[src/rtl/spi_master_cfg_if.sv]
// rtl/spi_master_cfg_if.sv - sequencer handshake and SPI pin bundle for spi_master_cfg
interface spi_master_cfg_if #(
   parameter int DATA_W = 8
);
   logic              spi_en;
   logic [DATA_W-1:0] spi_data;
   logic              spi_keep_cs;
   logic [DATA_W-1:0] spi_rdata;
   logic              spi_fin;
   logic              cs;
   logic              sclk;
   logic              sdo;
   logic              sdi;

   modport master (
      input  spi_en, spi_data, spi_keep_cs, sdi,
      output spi_rdata, spi_fin, cs, sclk, sdo
   );

   modport slave (
      output spi_en, spi_data, spi_keep_cs, sdi,
      input  spi_rdata, spi_fin, cs, sclk, sdo
   );
endinterface

[src/rtl/spi_master_cfg.sv]
// rtl/spi_master_cfg.sv - parametrised SPI master with CPOL/CPHA, bit order, CS hold and bursts
module spi_master_cfg #(
   parameter int DATA_W    = 8,
   parameter int DIV       = 4,
   parameter int HOLD      = 4,
   parameter int CPOL      = 0,
   parameter int CPHA      = 0,
   parameter int MSB_FIRST = 1
) (
   input logic              clk_i,
   input logic              rst_i,
   spi_master_cfg_if.master bus
);
   localparam int CNT_W  = $clog2(DIV + HOLD + 1);
   localparam int EDGE_W = $clog2(2 * DATA_W + 1);
   localparam logic [CNT_W-1:0]  DIV_LAST  = CNT_W'(DIV - 1);
   localparam logic [CNT_W-1:0]  HOLD_LAST = CNT_W'((HOLD > 0) ? HOLD - 1 : 0);
   localparam logic [EDGE_W-1:0] EDGE_LAST = EDGE_W'(2 * DATA_W - 1);
   localparam logic              IDLE_LVL  = (CPOL != 0);

   typedef enum logic [2:0] {S_IDLE, S_SETUP, S_SHIFT, S_HOLD, S_DONE} state_t;

   state_t              state_q, state_d;
   logic [CNT_W-1:0]    cnt_q, cnt_d;
   logic [EDGE_W-1:0]   edge_q, edge_d;
   logic [DATA_W-1:0]   tx_q, tx_d;
   logic [DATA_W-1:0]   rx_q, rx_d;
   logic [DATA_W-1:0]   rdata_q, rdata_d;
   logic                keep_q, keep_d;
   logic                cs_q, cs_d;
   logic                sclk_q, sclk_d;
   logic                sdo_q, sdo_d;
   logic                fin_q, fin_d;
   logic                lead;
   logic                last_edge;

   // Bit that goes on the wire next, taken from the end selected by bit order
   function automatic logic head_bit(input logic [DATA_W-1:0] w);
      return (MSB_FIRST != 0) ? w[DATA_W-1] : w[0];
   endfunction

   function automatic logic [DATA_W-1:0] tx_shift(input logic [DATA_W-1:0] w);
      return (MSB_FIRST != 0) ? (w << 1) : (w >> 1);
   endfunction

   // Received bits enter at the far end so the first bit lands in MSB (or LSB) position
   function automatic logic [DATA_W-1:0] rx_shift(input logic [DATA_W-1:0] w, input logic b);
      return (MSB_FIRST != 0) ? ((w << 1) | DATA_W'(b))
                              : ((w >> 1) | (DATA_W'(b) << (DATA_W - 1)));
   endfunction

   // Edge counter holds edges already made, so the upcoming edge is odd (leading) when it is even
   assign lead      = ~edge_q[0];
   assign last_edge = (edge_q == EDGE_LAST);

   // Next-state and datapath decode for the transfer sequence
   always_comb begin
      state_d = state_q;
      cnt_d   = cnt_q;
      edge_d  = edge_q;
      tx_d    = tx_q;
      rx_d    = rx_q;
      rdata_d = rdata_q;
      keep_d  = keep_q;
      cs_d    = cs_q;
      sclk_d  = sclk_q;
      sdo_d   = sdo_q;
      fin_d   = 1'b0;
      case (state_q)
         S_IDLE: begin
            tx_d   = bus.spi_data;
            cnt_d  = '0;
            edge_d = '0;
            if (bus.spi_en) begin
               keep_d  = bus.spi_keep_cs;
               cs_d    = 1'b0;
               state_d = S_SETUP;
               if (CPHA == 0) begin
                  sdo_d = head_bit(bus.spi_data);
                  tx_d  = tx_shift(bus.spi_data);
               end
            end
         end
         S_SETUP: begin
            if (cnt_q == DIV_LAST) begin
               cnt_d   = '0;
               state_d = S_SHIFT;
            end else begin
               cnt_d = cnt_q + 1'b1;
            end
         end
         S_SHIFT: begin
            if (cnt_q == DIV_LAST) begin
               cnt_d  = '0;
               sclk_d = ~sclk_q;
               edge_d = edge_q + 1'b1;
               if (lead == (CPHA == 0)) begin
                  rx_d = rx_shift(rx_q, bus.sdi);
               end else if (!last_edge) begin
                  sdo_d = head_bit(tx_q);
                  tx_d  = tx_shift(tx_q);
               end
               if (last_edge) begin
                  sclk_d = IDLE_LVL;
                  if (HOLD > 0) begin
                     state_d = S_HOLD;
                  end else begin
                     state_d = S_DONE;
                     fin_d   = 1'b1;
                     rdata_d = rx_d;
                  end
               end
            end else begin
               cnt_d = cnt_q + 1'b1;
            end
         end
         S_HOLD: begin
            if (cnt_q == HOLD_LAST) begin
               state_d = S_DONE;
               fin_d   = 1'b1;
               rdata_d = rx_q;
            end else begin
               cnt_d = cnt_q + 1'b1;
            end
         end
         S_DONE: begin
            fin_d = 1'b1;
            if (!bus.spi_en) begin
               fin_d   = 1'b0;
               state_d = S_IDLE;
               if (!keep_q) begin
                  cs_d = 1'b1;
               end
            end
         end
         default: begin
            state_d = S_IDLE;
         end
      endcase
   end

   // State and registered outputs; reset drops any partial word without touching pins mid-edge
   always_ff @(posedge clk_i) begin
      if (rst_i) begin
         state_q <= S_IDLE;
         cnt_q   <= '0;
         edge_q  <= '0;
         tx_q    <= '0;
         rx_q    <= '0;
         rdata_q <= '0;
         keep_q  <= 1'b0;
         cs_q    <= 1'b1;
         sclk_q  <= IDLE_LVL;
         sdo_q   <= 1'b1;
         fin_q   <= 1'b0;
      end else begin
         state_q <= state_d;
         cnt_q   <= cnt_d;
         edge_q  <= edge_d;
         tx_q    <= tx_d;
         rx_q    <= rx_d;
         rdata_q <= rdata_d;
         keep_q  <= keep_d;
         cs_q    <= cs_d;
         sclk_q  <= sclk_d;
         sdo_q   <= sdo_d;
         fin_q   <= fin_d;
      end
   end

   assign bus.cs        = cs_q;
   assign bus.sclk      = sclk_q;
   assign bus.sdo       = sdo_q;
   assign bus.spi_fin   = fin_q;
   assign bus.spi_rdata = rdata_q;
endmodule
[src/flat_wrapper.sv]
// flat-port wrapper written by rule: the top's interface ports become plain ports
module spi_master_cfg_flat 
#(
   parameter int DATA_W    = 8,
   parameter int DIV       = 4,
   parameter int HOLD      = 4,
   parameter int CPOL      = 0,
   parameter int CPHA      = 0,
   parameter int MSB_FIRST = 1
)
  (clk_i, rst_i, bus_spi_en, bus_spi_data, bus_spi_keep_cs, bus_sdi, bus_spi_rdata, bus_spi_fin, bus_cs, bus_sclk, bus_sdo);
  spi_master_cfg_if #(.DATA_W(DATA_W)) bus_i ();
  input logic clk_i;
  input logic rst_i;
  input wire logic [$bits(bus_i.spi_en)-1:0] bus_spi_en;
  input wire logic [$bits(bus_i.spi_data)-1:0] bus_spi_data;
  input wire logic [$bits(bus_i.spi_keep_cs)-1:0] bus_spi_keep_cs;
  input wire logic [$bits(bus_i.sdi)-1:0] bus_sdi;
  output wire logic [$bits(bus_i.spi_rdata)-1:0] bus_spi_rdata;
  output wire logic [$bits(bus_i.spi_fin)-1:0] bus_spi_fin;
  output wire logic [$bits(bus_i.cs)-1:0] bus_cs;
  output wire logic [$bits(bus_i.sclk)-1:0] bus_sclk;
  output wire logic [$bits(bus_i.sdo)-1:0] bus_sdo;
  assign bus_i.spi_en = bus_spi_en;
  assign bus_i.spi_data = bus_spi_data;
  assign bus_i.spi_keep_cs = bus_spi_keep_cs;
  assign bus_i.sdi = bus_sdi;
  assign bus_spi_rdata = bus_i.spi_rdata;
  assign bus_spi_fin = bus_i.spi_fin;
  assign bus_cs = bus_i.cs;
  assign bus_sclk = bus_i.sclk;
  assign bus_sdo = bus_i.sdo;
  spi_master_cfg #(.DATA_W(DATA_W), .DIV(DIV), .HOLD(HOLD), .CPOL(CPOL), .CPHA(CPHA), .MSB_FIRST(MSB_FIRST)) u_core (.clk_i(clk_i), .rst_i(rst_i), .bus(bus_i));
endmodule
[config.mk]
export PLATFORM = asap7
export DESIGN_NAME = spi_master_cfg_flat
export DESIGN_NICKNAME = d
export VERILOG_FILES = /design/src/rtl/spi_master_cfg_if.sv /design/src/rtl/spi_master_cfg.sv /design/src/flat_wrapper.sv
export SDC_FILE = /design/constraint.sdc
export NUM_CORES = 1
export LEC_CHECK = 0
export BUFFER_PORTS_ARGS = -buffer_cell BUFx2_ASAP7_75t_R
export CORE_MARGIN = 3
export CORE_UTILIZATION = 58
export CORNER = BC
export CTS_CLUSTER_SIZE = 14
export DETAILED_ROUTE_END_ITERATION = 10
export GPL_ROUTABILITY_DRIVEN = 0
export PLACE_DENSITY = 0.79
export SYNTH_ARGS = -nofsm -noshare
export SYNTH_HDL_FRONTEND = slang
export SYNTH_SLANG_ARGS = --single-unit
export TNS_END_PERCENT = 50
[constraint.sdc]
# times in ps, capacitances in fF
create_clock -name clk_i -period 280 [get_ports clk_i]
set_input_delay 28 -clock clk_i [delete_from_list [all_inputs] [get_ports clk_i]]
set_output_delay 28 -clock clk_i [all_outputs]
set_load 10 [all_outputs]
; ---- After elaboration in Yosys (flattened, before gate mapping)
; Cells that the tools add are included.
[op_classes]
n_addsub = 2
n_eq_ne = 16
muxes = 30
n_bitwise = 3
reduce_logical = 15
[ops]
columns = cell, count
row1 = 8-bit 2-to-1 mux, 4
row2 = 3-bit 2-to-1 mux, 6
row3 = 8-bit one-hot mux with 2 select lines, 1
row4 = 3-bit one-hot mux with 5 select lines, 1
row5 = 4-bit one-hot mux with 3 select lines, 1
row6 = 1-bit 2-to-1 mux, 10
row7 = "2-bit by 1-bit != test with 1-bit output, second input constant", 5
row8 = "2-bit != test, second input constant", 5
row9 = 5-bit one-hot mux with 2 select lines, 1
row10 = 2-bit AND reduction, 5
row11 = 4-bit 2-to-1 mux, 2
row12 = 8-bit by 1-bit bitwise OR with 8-bit output, 1
row13 = 4-bit AND reduction, 2
row14 = "3-bit by 2-bit == test with 1-bit output, second input constant", 2
row15 = 1-bit one-hot mux with 2 select lines, 3
row16 = 6-bit AND reduction, 1
row17 = "5-bit by 1-bit adder with 5-bit output, second input constant", 1
row18 = "5-bit by 4-bit == test with 1-bit output, second input constant", 1
row19 = 5-bit 2-to-1 mux, 1
row20 = 5-bit AND reduction, 1
row21 = "4-bit by 1-bit adder with 4-bit output, second input constant", 1
row22 = "4-bit by 2-bit == test with 1-bit output, second input constant", 1
row23 = 2-bit nonzero test, 2
row24 = "3-bit by 1-bit == test with 1-bit output, second input constant", 1
row25 = 6 further kinds, 7
[word_totals]
register_bits = 41
inputBits = 13
out_inout_bits = 12
wordCells = 77

; ---- Depth between registers and ports, before layout
; Gate-level depths: netlist (run 1).
[depth]
depth_word = 5
depth_mapped = 9
mapped_depth_nobuf = 5

; ---- Worst setup path before layout (run 1)
; OpenSTA, ideal clock, no wires.
[synth_path]
kind = register -> register
from = reg u_core.cnt_q[1]
to = reg u_core.tx_q[6]
setup_ps = 15.2
t_arrival_ps = 192.4
t_required_ps = 264.8
setup_slack_ps = 72.4
path_stages_with_launch = 9
path_buffers = 3
period_less_slack_ps = 207.6
cell_sequence = DFFHQNx1 > OR2x2 > OR4x1 > BUFx6f > AO32x1 > BUFx6f > BUFx12f > NAND2x1 > OA211x2
[synth_via]
elab_chain_cells = 3
[synth_lines]
columns = item, line
row1 = from (decl), spi_master_cfg.sv:24  ; logic [CNT_W-1:0] cnt_q, cnt_d;
row2 = from (signal assigned), spi_master_cfg.sv:158  ; cnt_q <= cnt_d;
row3 = 4-bit by 2-bit == test with 1-bit output, spi_master_cfg.sv:93  ; if (cnt_q == DIV_LAST) begin
row4 = 2-bit by 1-bit != test with 1-bit output (no line), n/a
row5 = 4-bit AND reduction (no line), n/a
row6 = to (signal assigned), spi_master_cfg.sv:160  ; tx_q <= tx_d;
row7 = to (decl), spi_master_cfg.sv:26  ; logic [DATA_W-1:0] tx_q, tx_d;
; No other way between the ends.
; A chain may end at the register's enable or synchronous reset.

; ---- Final worst setup path (run 1)
[layout_path]
from = reg u_core.state_q[0]
to = reg u_core.sdo_q, in the netlist u_core.bus.sdo
[layout_via]
elab_chain_cells = 3
word_cells_on_any_way = 9
cone_classes = 5 x eq/ne / 1 x mux / 3 x reduce/logical
[layout_lines]
columns = item, line
row1 = from (decl), spi_master_cfg.sv:23  ; state_t state_q, state_d;
row2 = from (signal assigned), spi_master_cfg.sv:157  ; state_q <= state_d;
row3 = 3-bit by 2-bit == test with 1-bit output or 3-bit logical NOT (tied branches), spi_master_cfg.sv:69  ; case (state_q)
row4 = 2-bit by 1-bit != test with 1-bit output (no line) (tied with other cells), n/a
row5 = 5-bit AND reduction (no line), n/a
row6 = to (signal assigned), spi_master_cfg.sv:166  ; sdo_q <= sdo_d;
row7 = to (decl), spi_master_cfg.sv:32  ; logic sdo_q, sdo_d;
; Parallel ways exist; a longest one is shown, timed or not.

==> results.toml, run 1 <==
[outcome]
status = "finished clean"

[synthesis]
synth_cell_types = 29
synth_fp_nets = 250
syn_area_um2 = 30.0
yosysWarningCount = 1
ys_ff_latch = 41
ys_seq_area_share_pct = 39.9
syn_avg_cell_area_um2 = 0.126
syn_inst = 237

[routing]
vias = 2011
wl_per_cell_um = 1.64
drcViolationCount = 0
drt-total-wl_um = 508
antenna_left = 0
drt-initial-drc-count = 92
via_per_inst = 6.49
dr.pass1.iters = 4

[placement]
dp.cells = 301
dpl-instance-area_um2 = 32.1
dpl.hpwl_um = 397
port_buffers = 24
dp_worst_setup_slack_ps = 45.8

[timing]
hold_slack_ps = 6.43
fin_worst_skew_ps = 3.37
worst_slack_ps = 46.3
max_freq_ghz = 4.28
finalHoldViolations = 0
setup_violations = 0
slew_headroom_pct = 68.1
min_period_ps = 234
rsz0062_at_grt = "false"
tightest_slew_ps = 102
slew_viol_final = 0
finalCritPeriodShare_pct = 83.5
fin_setup_tns_ps = 0

[critical_path]
cp_num_cells = 5
critPathKind = "reg2reg"
cpLargestDelayFamily = "compound AO/OA/AOI/OAI gates"
slowest_stage = "AO32x1"
crit_chain = "AND3x1, INVx1, AO32x1, OR4x1, AO21x2"
crit_end = "u_core.bus.sdo"
cp_data_required_time_ps = 320
cp_data_arrival_time_ps = 274
cp_slowest_stage_delay_ps = 62
path_buf_inv = 1
r2r-start = "u_core.state_q[0]"
r2r_cells = 5
cp_max_fo = 17
cp-start-kind = "flip-flop"
reg2reg_to = "u_core.bus.sdo"
cp-startpoint = "u_core.state_q[0]"
rrSetupSlack_ps = 46
crit_path_end_kind = "flip-flop"

[clocking]
cts_tree = "built"
numCtsBuffers = 5
cts-root-buf = "BUFx2"
htreeDepth = 2
cts_setup_buffers = 0
clkTransAtPathRegs_ps = 27
clk_latency_ps = 40
holdBufCountCts = 1
cts.path.max_buffers = 2
ctsResizeCount = 0
cts.sinks = 41

[cells_and_area]
final_area_um2 = 32.8
layout_common_cells = "DFFHQNx1, INVx1, OA211x2, BUFx2, NAND2x1"
stdcell_count = 310
area_growth_pct = 9.39
drive_gt1_share_pct = 36.2
final_common_cell = "DFFHQNx1"
diodes = 0
finalNetCount = 272
multi_input_area_um2 = 14.9
n_fill_cell = 269
register_area_um2 = 12.0
utilization_pct = 68.1

[die]
fp.dieW_um = 13.2
num_rows = 25
die_area_um2 = 174
coreArea_um2 = 48.1
die_y_um = 13.2
initial_core_util_pct = 62.3
io-pin-count = 25

[power_and_ir_drop]
power_density_nw_per_um2 = 11800
power_mw = 0.388
ir_worst_vdd_uv = 2420
total_leakage_power_nw = 21.4

[hold_path]
hp-start = "bus_spi_keep_cs"
hold_path.class = "in2reg"

[global_route]
grt_max_degree = 19
grt_pass1_vias = 1878
grt_use_total_pct = 3.58
overflow = 0
grt_pass1_wl_um = 841

[job]
maxCapViolCount = 0
-- synthesized netlist by cell type --
library cell | count | area (um2)
AO221x1 | 2 | 0.292
OA21x2 | 4 | 0.408
BUFx6f | 2 | 0.292
AND2x4 | 1 | 0.146
OR2x2 | 3 | 0.262
AO21x1 | 14 | 1.22
AO21x2 | 1 | 0.102
AOI21x1 | 8 | 0.933
OAI21x1 | 7 | 0.816
AO32x1 | 1 | 0.117
MAJx2 | 1 | 0.131
OR3x1 | 7 | 0.612
OA211x2 | 33 | 3.85
INVx1 | 36 | 1.57
AO31x2 | 1 | 0.233
BUFx4f | 2 | 0.233
INVx2 | 1 | 0.0583
DFFHQNx1 | 41 | 12.0
AND4x1 | 3 | 0.306
AND5x1 | 1 | 0.117
AOI211x1 | 1 | 0.175
OR4x1 | 5 | 0.510
NOR2x1 | 6 | 0.525
AND3x1 | 6 | 0.525
BUFx12f | 1 | 0.262
XNOR2x2 | 2 | 0.321
AND2x2 | 10 | 0.875
NAND2x1 | 28 | 2.45
BUFx2 | 9 | 0.656
-- metal layers --
| layer | GRT usage, % | wire length [um] | vias up |
|---|---|---|---|
| M2 | 8.05 | 214 | 1060 |
| M1 | - | - | 849 |
| M4 | 1.81 | 42 | 25 |
| M5 | 1.59 | 29 | 0 |
| M3 | 6.12 | 221 | 77 |
| M7 | 0 | 0 | - |
| M6 | 0 | 0 | 0 |
-- area by class of cell --
cell class,count,share of cell area (%)
multi-input combinational,145,45.6
sequential,41,36.5
timing repair buffer,29,6.63
inverter,37,4.98
tap,50,4.45
clock buffer,7,1.69
clock inverter,1,0.222
-- power by group --
group	total, mW	internal (mW)	switching [mW]
logic	0.0453	0.0217	0.0236
registers	0.231	0.226	0.00534
clock network	0.112	0.0393	0.0728
-- sequential cells by signal, summed over array words and instances, names as in the netlist --
signal                cells
u_core.bus.spi_rdata      8
u_core.rx_q               8
u_core.tx_q               8
u_core.edge_q             5
u_core.cnt_q              4
u_core.state_q            3
u_core.bus.cs             1
u_core.bus.sclk           1
u_core.bus.sdo            1
u_core.bus.spi_fin        1
u_core.keep_q             1
-- logic make-up (layout without fill, tap and decap cells) --
family / Yosys count / in the layout / share of synthesized area (%)
compound gates: 72 / 72 / 27.2
simple gates: 70 / 70 / 21.1
buf+inv: 51 / 74 / 10.3
flops: 41 / 41 / 39.9
xor+xnor: 2 / 2 / 1.07
fa+ha+maj: 1 / 1 / 0.438
-- worst register-to-register path: stages (launching register included) --
cell,delay [ps]
DFFHQNx1,58
AND3x1,39
INVx1,16
AO32x1,62
OR4x1,41
AO21x2,18
-- how the worst min path moves through the flow --
stage,cells past startpoint,slack (ps),to
after detailed placement,2,45,u_core.edge_q[2]
after global routing,2,4,u_core.keep_q
after floorplan,1,39,u_core.keep_q
after CTS,2,6,u_core.keep_q
final,2,6,u_core.keep_q
after global placement,2,44,u_core.edge_q[2]
Power figures use the tool's default switching activity.
==> run 2, diff against run 1 <==
==> constraint.sdc (replaced) <==
# times in ps, capacitances in fF
create_clock -name clk_i -period 230 [get_ports clk_i]
set_input_delay 23 -clock clk_i [delete_from_list [all_inputs] [get_ports clk_i]]
set_output_delay 23 -clock clk_i [all_outputs]
set_load 10 [all_outputs]
==> run 2 against run 1 <==
- die area unchanged
- largest cell class unchanged
- sequential share of layout area fell by 1.2 points
- final cell count grew 2.9%
- non-clock buffer count increased by 9
- first-iteration DRC count shrank 51%
- critical path type unchanged
==> results.toml, run 2 (same netlist as run 1, synthesis figures left out) <==
[outcome]
status = "finished clean"

[timing]
finalHoldViolations = 0
min_period_ps = 202
fin_worst_skew_ps = 4.20
finalCritPeriodShare_pct = 87.7
slew_headroom_pct = 68.2
tightest_slew_ps = 102
slew_viol_final = 0
rsz0062_at_grt = "false"
fin_setup_tns_ps = 0
setup_violations = 0
max_freq_ghz = 4.96

[routing]
drt-total-wl_um = 535
antenna_left = 0
vias = 2055
drt-initial-drc-count = 45
dr.pass1.iters = 4
wl_per_cell_um = 1.68
via_per_inst = 6.44
wl_m4_um = 49
drcViolationCount = 0
m2_length_um = 217
wl_m3_um = 240

[global_route]
grt_pass1_vias = 1813
m3_usage_pct = 6.65
grt_use_m4_pct = 1.90
m2_usage_pct = 7.95
grt_max_degree = 21
grt_use_total_pct = 3.69
top_usage_layer = "M2"
grt_pass1_wl_um = 855
overflow = 0

[cells_and_area]
multi_input_area_um2 = 14.9
finalNetCount = 281
diodes = 0
n_fill_cell = 285
final_common_cell = "DFFHQNx1"
register_area_um2 = 12.0
drive_gt1_share_pct = 38.3
area_growth_pct = 13.0
layout_common_cells = "DFFHQNx1, INVx1, OA211x2, BUFx2, NAND2x1"

[clocking]
cts_tree = "built"
clk_latency_ps = 40
ctsResizeCount = 0
cts.path.max_buffers = 2
cts.sinks = 41
cts_setup_buffers = 0
numCtsBuffers = 5
clkTransAtPathRegs_ps = 28
htreeDepth = 2
holdBufCountCts = 1
cts-root-buf = "BUFx2"

[critical_path]
cp_data_arrival_time_ps = 236
critPathKind = "reg2reg"
cp-start-kind = "flip-flop"
r2r-start = "u_core.state_q[0]"
cp-startpoint = "u_core.state_q[0]"
cp_max_fo = 9
crit_path_end_kind = "flip-flop"
r2r_cells = 6
cp_data_required_time_ps = 264

[hold_path]
hold_path.class = "in2reg"
hp-start = "rst_i"
min_path_cells = 3

[die]
initial_core_util_pct = 62.3
io-pin-count = 25
fp.dieW_um = 13.2
coreArea_um2 = 48.1
die_y_um = 13.2
die_area_um2 = 174
num_rows = 25

[power_and_ir_drop]
total_leakage_power_nw = 22.7
ir_worst_vdd_uv = 3340
power_density_nw_per_um2 = 15400
power_mw = 0.522

[placement]
dpl.hpwl_um = 410
port_buffers = 24

[job]
maxCapViolCount = 0
==> run 2: layer usage <==
metal / part of all wire, % / vias to the layer above
M7: 0 / -
M3: 45 / 89
M2: 41 / 1079
M6: 0 / 0
M5: 5.0 / 0
M1: - / 867
M4: 9.2 / 20
==> run 2: through the flow <==
stage          instance area, um2  util, %  setup slack (ps)  hold slack (ps)  instances
2_1_floorplan                30.0        -              22.4             34.1        237
3_3_place_gp                 32.7     68.1              29.3             39.5        308
3_5_place_dp                 32.7     68.1              26.3             39.4        308
4_1_cts                      33.7     70.1              29.2            0.500        317
5_1_grt                      33.9     70.4              22.4             7.62        319
6_report                     33.9     70.4              28.3             7.96        319
==> run 2: path summary, 6_finish.rpt <==
check,end,slack (ps)
setup reg to reg,u_core.tx_q[1],28
hold / removal,u_core.edge_q[2],8
setup / recovery,u_core.tx_q[1],28
hold reg to reg,u_core.cnt_q[2],49
==> run 2: worst max-delay path: stages, from the launching register on <==
cell	delay [ps]
DFFHQNx1	59
AND3x1	27
INVx1	11
AO32x1	44
BUFx6f	25
NAND2x1	8
OA211x2	20
==> run 2: cell type report <==
type	instances	share of cell area, %
flip-flops and latches	41	35.3
clock buffers	8	2.67
inverters	37	4.82
well taps	50	4.30
multi-input cells	145	44.1
repair buffers	38	8.82
==> run 2: report_power, final <==
| part | switching [mW] | leakage [nW] | total [mW] | internal, mW |
|---|---|---|---|---|
| Clock | 0.0887 | 0.718 | 0.182 | 0.0938 |
| Sequential | 0.00602 | 6.66 | 0.281 | 0.275 |
| Combinational | 0.0301 | 15.3 | 0.0591 | 0.0290 |
| Total | 0.125 | 22.7 | 0.522 | 0.397 |
==> run 3, diff against run 2 <==
--- a/config.mk
+++ b/config.mk
@@ -5,8 +5,7 @@
 export SDC_FILE = /design/constraint.sdc
 export NUM_CORES = 1
 export LEC_CHECK = 0
-export BUFFER_PORTS_ARGS = -buffer_cell BUFx2_ASAP7_75t_R
-export CORE_MARGIN = 3
+export BUFFER_PORTS_ARGS = -buffer_cell BUFx4_ASAP7_75t_R
 export CORE_UTILIZATION = 58
 export CORNER = BC
 export CTS_CLUSTER_SIZE = 14
==> run 3 against run 2 <==
- core utilization shrank 2.1 points
- non-clock buffer count shrank 6
- global-route usage grew 3.7 points
- clock skew grew 0.26 ps
- clock power grew 5%
- final area grew 0.86%
==> results.toml, run 3 (same netlist as run 1, synthesis figures left out) <==
[critical_path]
r2r-start = "u_core.cnt_q[1]"
slowest_stage = "DFFHQNx1"
crit_chain = "OR2x2, OR4x1, AO32x1, BUFx3, OR4x1, AO21x2"
critPathKind = "reg2reg"
cp-startpoint = "u_core.cnt_q[1]"
r2r_cells = 6
cp_data_required_time_ps = 269
reg2reg_to = "u_core.bus.sdo"
rrSetupSlack_ps = 28
cpMostUsedCell = "OR4x1"
cp_data_arrival_time_ps = 242
cp-start-kind = "flip-flop"
cp_slowest_stage_delay_ps = 52
cp_max_fo = 17
crit_end = "u_core.bus.sdo"
crit_path_end_kind = "flip-flop"

[timing]
finalCritPeriodShare_pct = 87.9
finalHoldViolations = 0
slew_viol_final = 0
fin_setup_tns_ps = 0
rsz0062_at_grt = "false"
max_freq_ghz = 4.95
setup_violations = 0
fin_worst_skew_ps = 4.46
tightest_slew_ps = 85.4
slew_headroom_pct = 73.3
min_period_ps = 202

[power_and_ir_drop]
ir_worst_vdd_uv = 4720
netSwitchingFraction_pct = 24.0
power.share.sequential_pct = 52.7
power_density_nw_per_um2 = 15600
combPwrFrac_pct = 11.2
p_switching_mw = 0.128
power_mw = 0.533
clockPowerShare_pct = 36.0
intPower_mw = 0.405
total_leakage_power_nw = 22.9

[routing]
drt-total-wl_um = 478
wl_m3_um = 223
wl_per_cell_um = 1.52
dr.pass1.iters = 2
antenna_left = 0
drt-initial-drc-count = 21
vias = 2088
m2_length_um = 202
wl_m4_um = 34
via_per_inst = 6.63
drcViolationCount = 0

[clocking]
cts_tree = "built"
cts.path.max_buffers = 2
ctsResizeCount = 0
clkTransAtPathRegs_ps = 30
cts-root-buf = "BUFx2"
htreeDepth = 2
cts.sinks = 41
numCtsBuffers = 5
clk_latency_ps = 40

[hold_path]
min_path_cells = 2
hold_path.class = "in2reg"

[cells_and_area]
final_common_cell = "DFFHQNx1"
finalNetCount = 275
diodes = 0
drive_gt1_share_pct = 36.9
layout_common_cells = "DFFHQNx1, INVx1, OA211x2, NAND2x1, BUFx4"
area_growth_pct = 14.0

[global_route]
grt_use_total_pct = 7.36
grt_max_degree = 19
grt_pass1_wl_um = 820
overflow = 0
grt_pass1_vias = 1904

[job]
maxCapViolCount = 0

[die]
initial_core_util_pct = 59.9
die_area_um2 = 84.4
fp.dieW_um = 9.19
io-pin-count = 25
coreArea_um2 = 50.0
die_y_um = 9.19
num_rows = 26

[placement]
port_buffers = 24
dpl.hpwl_um = 350

[outcome]
status = "finished clean"
## run 3: cell types whose count changed in the layout (fill, tap and decap cells not counted), sizes merged
| cell | previous run | this run |
|---|---|---|
| INV | 37 | 38 |
| BUF | 46 | 39 |
## run 3: repair_timing
action                                  in CTS  in global routing
endpoints found under the hold margin        3                  0
hold buffers                                 1                  0
setup buffers                                0                  0
endpoints found under the setup margin       0                  0
## run 3: worst min-delay path by stage
stage                     slack [ps]                to       startpoint
after floorplan                   34     u_core.keep_q  bus_spi_keep_cs
after global placement            40  u_core.edge_q[4]            rst_i
after detailed placement          40  u_core.edge_q[4]            rst_i
after CTS                          6    u_core.rx_q[0]          bus_sdi
after global routing               4    u_core.rx_q[0]          bus_sdi
final                              6    u_core.rx_q[0]          bus_sdi
## run 3: metal layers
layer	track usage (%)	part of all wire, %	vias up
M1	-	-	855
M2	16.8	42	1107
M3	14.3	47	102
M4	2.25	7.1	24
M5	2.40	3.8	0
M6	0	0	0
M7	0	0	-
## run 3: cell type report
class	count	area [um2]
Sequential cell	41	12.0
Multi-Input combinational cell	145	14.9
Inverter	37	1.63
Fill cell	269	15.9
Clock inverter	1	0.0729
Clock buffer	7	0.919
Tap cell	52	1.52
Timing Repair Buffer	32	3.13
## run 3: critical path: cells and delay by family (launching register included)
kind	cells	cell delay, ps
simple gates	3	80
compound gates	2	41
flops	1	52
buf+inv	1	24
## run 3: power groups by stage
| stage | sequential [mW] | clock [mW] | combinational [mW] |
|---|---|---|---|
| 3_3_place_gp | 0.292 | 0 | 0.0587 |
| 2_1_floorplan | 0.290 | 0 | 0.0505 |
| 5_1_grt | 0.282 | 0.201 | 0.0623 |
| 6_report | 0.281 | 0.192 | 0.0598 |
| 3_5_place_dp | 0.292 | 0 | 0.0593 |
| 4_1_cts | 0.281 | 0.194 | 0.0598 |
## run 3: stage by stage
step                setup WS [ps]  instance area [um2]  hold slack [ps]  std cells  util [%]
detailed placement           31.9                 33.1             40.2        306      66.1
CTS                          31.1                 34.2             5.66        315      68.3
global placement             32.8                 33.1             40.3        306      66.1
global route                 25.1                 34.2             3.87        315      68.3
finish                       27.9                 34.2             6.11        315      68.3
floorplan                    22.4                 30.0             34.1        237         -
